===== src/rtl/axis_pkt_fifo.sv =====
// axis_pkt_fifo: AXI-Stream packet FIFO with FWFT output, level / packet
// counters, almost-full/empty flags, optional store-and-forward mode with
// oversize-packet release, and a synchronous flush.
module axis_pkt_fifo #(
  parameter  int WIDTH         = 8,
  parameter  int DEPTH         = 16,
  parameter  int AFULL_THRESH  = DEPTH - 2,
  parameter  int AEMPTY_THRESH = 1,
  parameter  int PACKET_MODE   = 0,
  localparam int ADDR_W        = $clog2(DEPTH)
) (
  input  logic              clk,
  input  logic              rst,
  input  logic              flush,
  input  logic [WIDTH-1:0]  s_axis_tdata,
  input  logic              s_axis_tvalid,
  input  logic              s_axis_tlast,
  output logic              s_axis_tready,
  output logic [WIDTH-1:0]  m_axis_tdata,
  output logic              m_axis_tvalid,
  output logic              m_axis_tlast,
  input  logic              m_axis_tready,
  output logic [ADDR_W:0]   level,
  output logic [ADDR_W:0]   pkt_count,
  output logic              almost_full,
  output logic              almost_empty,
  output logic              oversize
);

  typedef logic [WIDTH:0] entry_t;  // {tlast, tdata}

  localparam logic [ADDR_W:0]   DEPTH_L = (ADDR_W + 1)'(DEPTH);
  localparam logic [ADDR_W:0]   AF_L    = (ADDR_W + 1)'(AFULL_THRESH);
  localparam logic [ADDR_W:0]   AE_L    = (ADDR_W + 1)'(AEMPTY_THRESH);
  localparam logic [ADDR_W:0]   ONE_L   = 1;
  localparam logic [ADDR_W-1:0] ONE_P   = 1;

  entry_t            mem_q [DEPTH];
  entry_t            mem_d [DEPTH];
  logic [ADDR_W-1:0] wr_ptr_q, wr_ptr_d, rd_ptr_q, rd_ptr_d;
  logic [ADDR_W:0]   level_q, level_d, pkt_q, pkt_d;
  logic              rel_q, rel_d, ovs_q, ovs_d;

  entry_t head;
  logic   full, rel_set, rel_now, wr, rd, head_last, wr_last;

  // Handshakes and status outputs, all from registered state plus flush.
  always_comb begin
    head    = mem_q[rd_ptr_q];
    full    = (level_q == DEPTH_L);
    // A full FIFO with no complete packet can never finish a packet by
    // itself, so the head packet is released (and flagged) to avoid deadlock.
    rel_set = (PACKET_MODE != 0) && full && (pkt_q == '0);
    rel_now = rel_q || rel_set;
    s_axis_tready = !full && !flush;
    if (PACKET_MODE != 0)
      m_axis_tvalid = (level_q != '0) && ((pkt_q != '0) || rel_now) && !flush;
    else
      m_axis_tvalid = (level_q != '0) && !flush;
    m_axis_tdata  = head[WIDTH-1:0];
    m_axis_tlast  = head[WIDTH];
    head_last     = head[WIDTH];
    wr            = s_axis_tvalid && s_axis_tready;
    rd            = m_axis_tvalid && m_axis_tready;
    wr_last       = wr && s_axis_tlast;
    level         = level_q;
    pkt_count     = pkt_q;
    almost_full   = (level_q >= AF_L);
    almost_empty  = (level_q <= AE_L);
    oversize      = ovs_q || rel_set;
  end

  // Next-state: flush wins over any handshake in the same cycle.
  always_comb begin
    mem_d    = mem_q;
    wr_ptr_d = wr_ptr_q;
    rd_ptr_d = rd_ptr_q;
    level_d  = level_q;
    pkt_d    = pkt_q;
    rel_d    = rel_q;
    ovs_d    = ovs_q;
    if (flush) begin
      wr_ptr_d = '0;
      rd_ptr_d = '0;
      level_d  = '0;
      pkt_d    = '0;
      rel_d    = 1'b0;
      ovs_d    = 1'b0;
    end else begin
      if (wr) begin
        mem_d[wr_ptr_q] = {s_axis_tlast, s_axis_tdata};
        wr_ptr_d        = wr_ptr_q + ONE_P;
      end
      if (rd) rd_ptr_d = rd_ptr_q + ONE_P;
      if (wr && !rd) level_d = level_q + ONE_L;
      else if (!wr && rd) level_d = level_q - ONE_L;
      if (wr_last && !(rd && head_last)) pkt_d = pkt_q + ONE_L;
      else if (!wr_last && rd && head_last) pkt_d = pkt_q - ONE_L;
      // Release holds until the beat that ends the released packet leaves.
      rel_d = rel_now && !(rd && head_last);
      ovs_d = ovs_q || rel_set;
    end
  end

  // State registers; reset also zeroes the storage so the FWFT head reads 0.
  always_ff @(posedge clk or posedge rst) begin
    if (rst) begin
      for (int i = 0; i < DEPTH; i++) mem_q[i] <= '0;
      wr_ptr_q <= '0;
      rd_ptr_q <= '0;
      level_q  <= '0;
      pkt_q    <= '0;
      rel_q    <= 1'b0;
      ovs_q    <= 1'b0;
    end else begin
      for (int i = 0; i < DEPTH; i++) mem_q[i] <= mem_d[i];
      wr_ptr_q <= wr_ptr_d;
      rd_ptr_q <= rd_ptr_d;
      level_q  <= level_d;
      pkt_q    <= pkt_d;
      rel_q    <= rel_d;
      ovs_q    <= ovs_d;
    end
  end

endmodule


===== config.mk =====
export PLATFORM = asap7
export DESIGN_NAME = axis_pkt_fifo
export DESIGN_NICKNAME = d
export VERILOG_FILES = /design/src/rtl/axis_pkt_fifo.sv
export SDC_FILE = /design/constraint.sdc
export NUM_CORES = 1
export LEC_CHECK = 0
export ABC_AREA = 1
export CORE_MARGIN = 2
export CORE_UTILIZATION = 35
export CORNER = BC
export CTS_CLUSTER_SIZE = 14
export DETAILED_ROUTE_END_ITERATION = 10
export DONT_BUFFER_PORTS = 1
export HOLD_SLACK_MARGIN = 6.0
export PLACE_DENSITY_LB_ADDON = 0.1
export SLEW_MARGIN = 0
export SYNTH_ARGS = -nofsm -noshare
export SYNTH_HDL_FRONTEND = slang
export SYNTH_SLANG_ARGS = --single-unit
export TNS_END_PERCENT = 30

===== constraint.sdc =====
# times in ps, capacitances in fF
create_clock -name clk -period 920 [get_ports clk]
set_input_delay 92 -clock clk [delete_from_list [all_inputs] [get_ports clk]]
set_output_delay 92 -clock clk [all_outputs]
set_load 2 [all_outputs]

==> results of run 1 <==
state kept, by name (all words and copies together), names as in the netlist:
register	flops
pkt_count	5
mem_q	144
level	5
wr_ptr_q	4
rd_ptr_q	4
synthesized netlist by cell type, types with 3 or more instances:
| cell type | count |
|---|---|
| NOR2x1_ASAP7_75t_R | 26 |
| DFFASRHQNx1_ASAP7_75t_R | 162 |
| OAI21x1_ASAP7_75t_R | 19 |
| AND3x1_ASAP7_75t_R | 24 |
| NOR2x2_ASAP7_75t_R | 4 |
| NAND2x1_ASAP7_75t_R | 153 |
| AOI21x1_ASAP7_75t_R | 12 |
| BUFx3_ASAP7_75t_R | 5 |
| XOR2x2_ASAP7_75t_R | 5 |
| AO21x2_ASAP7_75t_R | 3 |
| AND2x2_ASAP7_75t_R | 28 |
| NAND2x2_ASAP7_75t_R | 19 |
| INVx1_ASAP7_75t_R | 42 |
| AO21x1_ASAP7_75t_R | 164 |
| BUFx6f_ASAP7_75t_R | 9 |
| BUFx2_ASAP7_75t_R | 45 |
| OA21x2_ASAP7_75t_R | 144 |
| OAI22x1_ASAP7_75t_R | 8 |
cell families (layout without fill, tap and decap cells):
kind of cell | Yosys count | after routing | share of synthesized area (%)
flip-flops | 162 | 162 | 47.5
XOR/XNOR | 5 | 5 | 0.620
adder cells (fa/ha/maj) | 2 | 2 | 0.316
AND/OR/NAND/NOR | 264 | 264 | 19.1
other | 2 | 163 | 0.0676
buffers and inverters | 104 | 82 | 5.48
AO/OA/AOI/OAI | 355 | 355 | 26.9
cell usage in the layout (no fill, tap or decap), drive strengths merged:
cell type / netlist / routed
AO21: 167 / 167
OAI22: 8 / 8
AND3: 26 / 26
FA: 2 / 2
OA211: 1 / 1
AOI21: 12 / 12
AOI211: 1 / 1
NAND2: 172 / 172
AND2: 28 / 28
INV: 45 / 54
OAI21: 19 / 19
OR3: 1 / 1
NOR2: 30 / 30
AND4: 2 / 2
OR2: 2 / 2
OR4: 1 / 1
BUF: 59 / 26
XOR2: 5 / 5
AO221: 1 / 1
AO22: 1 / 1
CKINVDC: 0 / 2
DFFASRHQN: 162 / 162
OA21: 144 / 144
TIEHI: 1 / 162
TIELO: 1 / 1
NAND3: 2 / 2
AO32: 1 / 1
layer usage:
| metal | track usage, % | vias up | share of wire [%] |
|---|---|---|---|
| M7 | 0 | - | 0 |
| M6 | 0 | 0 | 0 |
| M5 | 1.18 | 0 | 1.6 |
| M4 | 1.81 | 34 | 5.3 |
| M3 | 13.4 | 255 | 49 |
| M2 | 15.8 | 4963 | 44 |
| M1 | - | 3077 | - |
path summary, 6_finish.rpt:
kind / endpoint / slack (ps) / cells after the start / startpoint
max in group asynchronous: mem_q[0]$_DFFE_PP0P_ / 740 / 2 / rst
hold reg to reg: mem_q[75]$_DFFE_PP0P_ / 47 / 2 / mem_q[75]$_DFFE_PP0P_
setup / recovery: m_axis_tdata[0] / 360 / 6 / rd_ptr_q[0]$_DFFE_PP0P_
hold / removal: mem_q[32]$_DFFE_PP0P_ / 31 / 1 / s_axis_tdata[5]
min in group asynchronous: mem_q[91]$_DFFE_PP0P_ / 51 / 1 / rst
setup reg to reg: pkt_count[3]$_DFFE_PP0P_ / 360 / 15 / rd_ptr_q[0]$_DFFE_PP0P_
worst max-delay path: stages (launching register included):
cell and delay (ps):
DFFASRHQNx1_ASAP7_75t_R 127, INVx2_ASAP7_75t_R 135, AO21x1_ASAP7_75t_R 43, AO21x1_ASAP7_75t_R 16
AND2x2_ASAP7_75t_R 16, AO21x1_ASAP7_75t_R 17, OAI22x1_ASAP7_75t_R 17
per-stage QoR:
step / instance area [sq um] / hold WS [ps] / instances / total power, uW / worst slack, ps
CTS: 142 / 26.9 / 1173 / 897 / 354
floorplan: 136 / 45.9 / 1055 / 628 / 524
finish: 142 / 30.7 / 1173 / 889 / 360
global route: 142 / 25.3 / 1173 / 921 / 329
detailed placement: 136 / 47.1 / 1141 / 645 / 357
global placement: 136 / 47.1 / 1141 / 645 / 359
report_power, final:
group,internal (uW),switching (uW),leakage [uW]
sequential,305,43.2,0.0203
combinational,146,143,0.0555
clock,136,116,0.00483
cell type report:
class | instances | area (sq um) | share of cell area (%)
tie cells | 163 | 7.13 | 5.03
repair buffers | 5 | 0.496 | 0.350
flip-flops and latches | 162 | 61.4 | 43.3
clock buffers | 21 | 4.18 | 2.95
well taps | 140 | 4.08 | 2.88
multi-input cells | 626 | 60.8 | 42.9
inverters | 45 | 2.08 | 1.47
clock inverters | 11 | 1.52 | 1.07
==> impl_metrics.toml, run 1 <==
[worst_hold_path]
min_path_type = "input port to register"

[placed_design]
place_congestion = 0.525
detailed_place_hpwl_um = 1790
placement.io_buffers = 0

[global_route]
gr_overflow_total = 0
grt_pass1_wl_um = 4440
via_count_of_the_first_global_routing_pass = 7587
grt_start_max_net_pins = 91
grt_util_all_layers_pct = 6.62

[cts]
cts_root_buffer = "BUFx4_ASAP7_75t_R"
clock_latency_ps = 64
holdBufCountCts = 0
clock_sink_count = 162
cts_htree_levels = 4
clk_path_buf_depth = 2
post_cts.repair.setup_buffers = 0
cts_tree = "built"
worst_setup_hold_path_clk_slew_ps = 15
tritoncts.num_buffers = 17
cts_resized = 0

[drt]
dr_wl_m3_um = 1440
route.detailed.vias_per_inst = 7.10
length_of_routed_wiring_on_m2_um = 1280
drt-wirelength-per-cell_um = 2.49
detail_route.first_pass.iterations = 4
drc = 0
route.final.wire_length_um = 2930
dr.first_iter.drc_count = 238
dr_total_vias = 8329
m4_routed_length_um = 156
final_antenna_net_count = 0

[yosys]
synth.lib_cells_used.distinct = 36
ys_seq_elements = 162
ys_top_cells_by_area = "DFFASRHQNx1_ASAP7_75t_R, OA21x2_ASAP7_75t_R, AO21x1_ASAP7_75t_R"
syn_area_sq_um = 129
post-synth-top-area-cell = "DFFASRHQNx1_ASAP7_75t_R"
yosysSeqAreaShare_pct = 47.5
post_synth.cell_area_avg_sq_um = 0.145
ys_dominant_reg_cell = "DFFASRHQNx1_ASAP7_75t_R"
netlist_instances = 894
netlist.area_leader.share_pct = 47.5
synthArstFlopShare_pct = 100
ys_warn_count = 1

[timing]
timing.final.hold_violations = 0
setup_repair_after_global_routing_missed_its_margin = "false"
timing_worst_slew_pin_value_ps = 242
worst_clock_skew_ps = 4.21
setup_total_negative_slack_ps = 0
timing.max_slew.rel_slack_pct = 24.3
final_min_period_over_clock_period_pct = 60.9
setup-violations-final = 0
period_needed_ps = 560
achievable-frequency_mhz = 1780
report.final.slew_viol_count = 0

[critical_path]
startpoint_type = "register"
timing.setup.critical_path_class = "register to output port"
crit_arrival_ps = 469
worstPathMaxFanout = 72
sort_of_element_at_the_end_of_the_critical_path = "output port"
required_time_of_the_critical_path_ps = 828

[final_layout]
n_antenna_cell = 0
n_fill_cell = 1838
nets = 1036
area.growth.synth_to_final_pct = 9.52
postLayoutCoreUtil_pct = 39.1
share_of_post_route_cells_with_drive_strength_above_1_pct = 24.2

[power_and_ir_drop]
irDropWorstVdd_uv = 1760
power_density_mw_per_mm2 = 6280
power.leakage_uw = 0.0807

[floorplan]
core_area_sq_um = 362
initial_utilization_pct = 35.7
num_io_pins = 38
chipWidth_um = 23.2
placementRows = 70
die-area_sq_um = 539
floorplan.die.height_um = 23.2

[run_status]
run_status = "finished clean"

[flow_run]
cap_viol_max_count = 0
Power figures use the tool's default switching activity.
==> inputs of run 2 (changes only) <==
Clock period 920 ps to 500 ps, I/O delays scaled along.
==> impl_metrics.toml, run 2 (same netlist as run 1, synthesis figures left out) <==
[timing]
timing.final.hold_violations = 0
final_min_period_over_clock_period_pct = 73.6
period_needed_ps = 368
hold-worst-slack_ps = 14.0
setup_repair_after_global_routing_missed_its_margin = "false"
worst_clock_skew_ps = 4.00
report.final.slew_viol_count = 0
setup-violations-final = 0
achievable-frequency_mhz = 2720
timing_worst_slew_pin_value_ps = 263
setup_total_negative_slack_ps = 0
timing.max_slew.rel_slack_pct = 17.7

[cts]
clock_latency_ps = 64
post_cts.repair.setup_buffers = 0
tritoncts.num_buffers = 17
cts_tree = "built"
clock_sink_count = 162
cts_root_buffer = "BUFx4_ASAP7_75t_R"
worst_setup_hold_path_clk_slew_ps = 14
clk_path_buf_depth = 2
cts_htree_levels = 4

[global_route]
grt_pass1_wl_um = 4430
grt_start_max_net_pins = 124
grt_util_all_layers_pct = 6.62
via_count_of_the_first_global_routing_pass = 7404
gr_overflow_total = 0

[critical_path]
timing.setup.critical_path_class = "register to register"
sort_of_element_at_the_end_of_the_critical_path = "register"
crit_family = "buffers and inverters"
startpoint_type = "register"
crit_arrival_ps = 417
cp_slowest_stage_delay_ps = 77
required_time_of_the_critical_path_ps = 549
crit_buf_inv = 3
worstPathMaxFanout = 13
critPathSlowestCell = "DFFASRHQNx1_ASAP7_75t_R"
critical_path.cell_chain = "INVx1 -> OAI21x1 -> NOR2x1 -> OAI21x1 -> NAND2x1 -> INVx1 -> FAx1 -> INVx1 -> FAx1 -> XOR2x2 -> XOR2x2 -> OAI21x1"

[floorplan]
placementRows = 70
core_area_sq_um = 362
floorplan.die.height_um = 23.2
num_io_pins = 38
initial_utilization_pct = 35.7
chipWidth_um = 23.2
die-area_sq_um = 539

[final_layout]
share_of_post_route_cells_with_drive_strength_above_1_pct = 25.5
mostFrequentLayoutCells = "AO21x1_ASAP7_75t_R, DFFASRHQNx1_ASAP7_75t_R, TIEHIx1_ASAP7_75t_R"
area.sequential_sq_um = 61.4
largest_reg_flops = 144
area.growth.synth_to_final_pct = 10.2
n_antenna_cell = 0
layout_commonest_cell = "AO21x1_ASAP7_75t_R"
n_fill_cell = 1836
nets = 1055
multi_input_area_sq_um = 60.8
registers.top_by_ff_count = "mem_q"

[drt]
route.detailed.vias_per_inst = 7.05
final_antenna_net_count = 0
drc = 0
m4_routed_length_um = 196
dr_wl_m3_um = 1420
highest_layer = "M5"
detail_route.first_pass.iterations = 4
drt-wirelength-per-cell_um = 2.47
route.final.wire_length_um = 2940
dr_total_vias = 8397
dr.first_iter.drc_count = 216
length_of_routed_wiring_on_m2_um = 1280

[placed_design]
detailed_place_hpwl_um = 1830
place_congestion = 0.538
placement.io_buffers = 0

[power_and_ir_drop]
power.leakage_uw = 0.0814
irDropWorstVdd_uv = 2760
power_density_mw_per_mm2 = 11400

[flow_run]
cap_viol_max_count = 0

[worst_hold_path]
min_path_type = "input port to register"

[run_status]
run_status = "finished clean"
-- run 2: cell types whose count changed in the layout (fill, tap and decap cells not counted) --
cell	change
INVx5_ASAP7_75t_R	-2
BUFx3_ASAP7_75t_R	+1
BUFx8_ASAP7_75t_R	-2
INVx4_ASAP7_75t_R	+2
INVx3_ASAP7_75t_R	-1
CKINVDCx5p33_ASAP7_75t_R	-1
BUFx2_ASAP7_75t_R	+20
BUFx6f_ASAP7_75t_R	+1
-- run 2: metrics by stage --
step | util [%] | cell area (sq um) | cells | setup slack, ps | total power (uW)
finish | 39.4 | 143 | 1191 | 132 | 1630
global route | 39.4 | 143 | 1191 | 114 | 1690
CTS | 39.3 | 143 | 1190 | 131 | 1640
detailed placement | 37.6 | 136 | 1143 | 134 | 1190
global placement | 37.6 | 136 | 1143 | 138 | 1190
floorplan | - | 136 | 1055 | 146 | 1150
-- run 2: path summary, 6_finish.rpt --
kind                                          from                        to  slack [ps]  depth (start not counted)
max                        rd_ptr_q[3]$_DFFE_PP0P_  pkt_count[3]$_DFFE_PP0P_         132                         12
min in group asynchronous                      rst     mem_q[77]$_DFFE_PP0P_          21                          4
min reg2reg                  mem_q[79]$_DFFE_PP0P_     mem_q[79]$_DFFE_PP0P_          47                          2
min                                          flush      level[2]$_DFFE_PP0P_          14                          3
max reg2reg                rd_ptr_q[3]$_DFFE_PP0P_  pkt_count[3]$_DFFE_PP0P_         132                         12
max in group asynchronous                      rst     mem_q[13]$_DFFE_PP0P_         362                          5
-- run 2: metal layers --
metal  track usage [%]  up-vias
M3                12.9      304
M5                1.31        0
M1                   -     3114
M2                16.1     4949
M4                2.02       30
M6                   0        0
M7                   0        -
-- run 2: where the power goes --
group	total (uW)	switching, uW	internal (uW)
registers	635	73.3	562
clock network	442	205	236
logic	550	279	271
total	1630	558	1070
-- run 2: area by class of cell --
class | instances | share of cell area (%)
Sequential cell | 162 | 43.1
Multi-Input combinational cell | 626 | 42.6
Tie cell | 163 | 5.00
Tap cell | 140 | 2.86
Clock buffer | 22 | 2.84
Inverter | 45 | 1.46
Timing Repair Buffer | 24 | 1.38
Clock inverter | 9 | 0.767
-- run 2: tightest hold or removal path: cells and delay by family --
family          cells  cell delay, ps
buf+inv             1              22
simple gates        1               7
compound gates      1              10
-- run 2: repair_timing --
item,CTS,global route
endpoints found under the hold margin,187,1
setup endpoints to repair,0,0
gates resized for setup,0,0
hold buffers,16,1
==> inputs of run 3 (changes only) <==
Settings changed: ABC_AREA 1 to 0.
Clock period 500 ps to 340 ps, I/O delays scaled along.
==> impl_metrics.toml, run 3 <==
[run_status]
run_status = "finished clean"

[critical_path]
required_time_of_the_critical_path_ps = 306
crit_buf_inv = 2
startpoint_type = "register"
sort_of_element_at_the_end_of_the_critical_path = "output port"
setup.worst_path.end = "m_axis_tdata[2]"
critPathSlowestCell = "DFFASRHQNx1_ASAP7_75t_R"
worstPathMaxFanout = 38
rr_worst_depth = 14
crit_arrival_ps = 302
reg2reg_from = "rd_ptr_q[0]$_DFFE_PP0P_"
crit_family = "compound AO/OA/AOI/OAI gates"
critical_path.reg2reg.endpoint = "pkt_count[3]$_DFFE_PP0P_"
cp_slowest_stage_delay_ps = 49
timing.setup.critical_path_class = "register to output port"
crit_start = "rd_ptr_q[0]$_DFFE_PP0P_"
r2r_setup_slack_ps = 5
critical_path_cell_count = 6
critical_path.cell_chain = "BUFx6f -> BUFx16f -> OA211x2 -> OR3x1 -> AND3x1 -> AO21x1"

[power_and_ir_drop]
power.leakage_uw = 0.0833
irDropWorstVdd_uv = 4720
relative_contribution_of_the_clock_network_to_total_power_pct = 27.1
power_frac_seq_pct = 35.6
comb_power_share_pct = 37.3
p_int_uw = 1570
power_density_mw_per_mm2 = 16200
switch_pwr_uw = 813
power_switching_share_pct = 34.2
report.power.total_uw = 2380

[cts]
worst_setup_hold_path_clk_slew_ps = 13
cts_root_buffer = "BUFx4_ASAP7_75t_R"
cts_tree = "built"
clock_sink_count = 162
tritoncts.num_buffers = 17
post_cts.repair.setup_buffers = 0
clock_latency_ps = 64
cts_htree_levels = 4
clk_path_buf_depth = 2

[drt]
dr.first_iter.drc_count = 168
drc = 0
drt-wirelength-per-cell_um = 2.47
detail_route.first_pass.iterations = 4
dr_wl_m3_um = 1430
m4_routed_length_um = 205
route.final.wire_length_um = 3090
dr_total_vias = 9059
final_antenna_net_count = 0
route.detailed.vias_per_inst = 7.22
length_of_routed_wiring_on_m2_um = 1410

[flow_run]
cap_viol_max_count = 0

[timing]
setup_repair_after_global_routing_missed_its_margin = "true"
worst_clock_skew_ps = 4.28
final_min_period_over_clock_period_pct = 98.9
setup-violations-final = 0
achievable-frequency_mhz = 2970
period_needed_ps = 336
timing.final.hold_violations = 0
timing.max_slew.rel_slack_pct = 45.7
report.final.slew_viol_count = 0
timing_worst_slew_pin_value_ps = 174
final.setup.worst_slack_ps = 3.82
hold-worst-slack_ps = 11.7

[yosys]
ys_warn_count = 1
synth.lib_cells_used.distinct = 35
ys_dominant_reg_cell = "DFFASRHQNx1_ASAP7_75t_R"
synth-adder-area-share_pct = 0.312
synthesized_area_fraction_occupied_by_xor_and_xnor_cells_pct = 0.245
netlist_instances = 931
synth_compound_area_share_pct = 26.4
ys_seq_elements = 162
yosysSeqAreaShare_pct = 47.0
post-synth-top-area-cell = "DFFASRHQNx1_ASAP7_75t_R"
syn_area_sq_um = 131
synthArstFlopShare_pct = 100
post_synth_most_frequent_cells = "NAND2x1_ASAP7_75t_R, DFFASRHQNx1_ASAP7_75t_R, OA21x2_ASAP7_75t_R, AO21x1_ASAP7_75t_R, INVx1_ASAP7_75t_R"
post_synth.cell_area_avg_sq_um = 0.140
dominant_combinational_cell_family_by_area_after_synthesis = "compound AO/OA/AOI/OAI gates"
ys_top_cells_by_area = "DFFASRHQNx1_ASAP7_75t_R, OA21x2_ASAP7_75t_R, NAND2x1_ASAP7_75t_R"
netlist.area_leader.share_pct = 47.0
dominant_cell_by_count_in_the_synthesized_netlist = "NAND2x1_ASAP7_75t_R"
simple_gate_area_share_of_the_yosys_netlist_pct = 18.8

[final_layout]
largest_reg_flops = 144
n_antenna_cell = 0
multi_input_area_sq_um = 60.0
share_of_post_route_cells_with_drive_strength_above_1_pct = 32.1
layout_commonest_cell = "NAND2x1_ASAP7_75t_R"
area.growth.synth_to_final_pct = 12.3
area.sequential_sq_um = 61.4
nets = 1119
registers.top_by_ff_count = "mem_q"
mostFrequentLayoutCells = "NAND2x1_ASAP7_75t_R, DFFASRHQNx1_ASAP7_75t_R, TIEHIx1_ASAP7_75t_R"
n_fill_cell = 1906

[worst_hold_path]
min_path_type = "input port to register"

[floorplan]
num_io_pins = 38
placementRows = 70
initial_utilization_pct = 36.0
floorplan.die.height_um = 23.3
chipWidth_um = 23.3
core_area_sq_um = 363
die-area_sq_um = 544

[global_route]
grt_util_all_layers_pct = 6.92
grt_start_max_net_pins = 77
gr_overflow_total = 0
via_count_of_the_first_global_routing_pass = 7879
grt_pass1_wl_um = 4660

[placed_design]
place_congestion = 0.548
worst_setup_slack_post_dpl_ps = 23.6
placement.io_buffers = 0
detailed_place_hpwl_um = 2000
==> run 3: power groups by stage <==
stage	logic [uW]	clock network, uW	registers, uW
after floorplan	775	0	852
after global placement	837	0	861
after detailed placement	836	0	859
after CTS	875	656	846
after global routing	929	678	852
final	887	645	846
==> run 3: cells by family after synthesis <==
logic type,Yosys count
xor+xnor,2
flops,162
simple gates,273
fa+ha+maj,2
other cells,2
compound gates,334
buf+inv,156
==> run 3: worst min path at each step <==
| stage | depth (start not counted) | to | start | slack [ps] |
|---|---|---|---|---|
| after floorplan | 1 | mem_q[126]$_DFFE_PP0P_ | s_axis_tdata[0] | 39 |
| after global placement | 1 | pkt_count[3]$_DFFE_PP0P_ | flush | 30 |
| after detailed placement | 1 | pkt_count[3]$_DFFE_PP0P_ | rst | 31 |
| after CTS | 2 | mem_q[138]$_DFFE_PP0P_ | s_axis_tdata[3] | 6 |
| after global routing | 3 | rd_ptr_q[0]$_DFFE_PP0P_ | m_axis_tready | 8 |
| final | 4 | pkt_count[3]$_DFFE_PP0P_ | flush | 12 |
==> run 3: layout make-up <==
class / instances / share of cell area [%]
Inverter: 82 / 2.47
Clock buffer: 23 / 2.95
Clock inverter: 8 / 0.417
Tap cell: 140 / 2.78
Timing Repair Buffer: 66 / 3.83
Multi-Input combinational cell: 611 / 40.9
Sequential cell: 162 / 41.8
Tie cell: 163 / 4.86
==> run 3: worst register-to-register path, stage by stage (launching register included) <==
cell and delay [ps]:
DFFASRHQNx1_ASAP7_75t_R 48, BUFx6f_ASAP7_75t_R 27, AND2x2_ASAP7_75t_R 30, AOI21x1_ASAP7_75t_R 6
OA22x2_ASAP7_75t_R 20, AO32x1_ASAP7_75t_R 27, AOI21x1_ASAP7_75t_R 29, FAx1_ASAP7_75t_R 21
INVx1_ASAP7_75t_R 19, FAx1_ASAP7_75t_R 17, INVx1_ASAP7_75t_R 14, AOI211x1_ASAP7_75t_R 13
OR3x1_ASAP7_75t_R 27, AOI21x1_ASAP7_75t_R 8, BUFx2_ASAP7_75t_R 15
==> run 3: routing by layer <==
layer / global-route usage (%) / vias up / part of all wire [%]
M3: 12.7 / 345 / 46
M7: 0 / - / 0
M5: 1.19 / 0 / 1.5
M6: 0 / 0 / 0
M4: 1.85 / 31 / 6.6
M2: 18.2 / 5390 / 46
M1: - / 3293 / -
==> run 3: timing repair <==
item / 4_1_cts / 5_1_grt
setup endpoints to repair: 3 / 7
cloned: 0 / 1
pin swaps: 0 / 0
endpoints found under the hold margin: 180 / 3
resized for setup: 2 / 6
hold buffers: 34 / 2
==> run 3: through the flow <==
step	setup TNS, ps	area (sq um)	utilization, %	instances
2_1_floorplan	0	138	-	1092
3_3_place_gp	0	139	38.2	1187
3_5_place_dp	0	139	38.2	1187
4_1_cts	0	146	40.2	1252
5_1_grt	-6.20	147	40.4	1255
6_report	0	147	40.4	1255
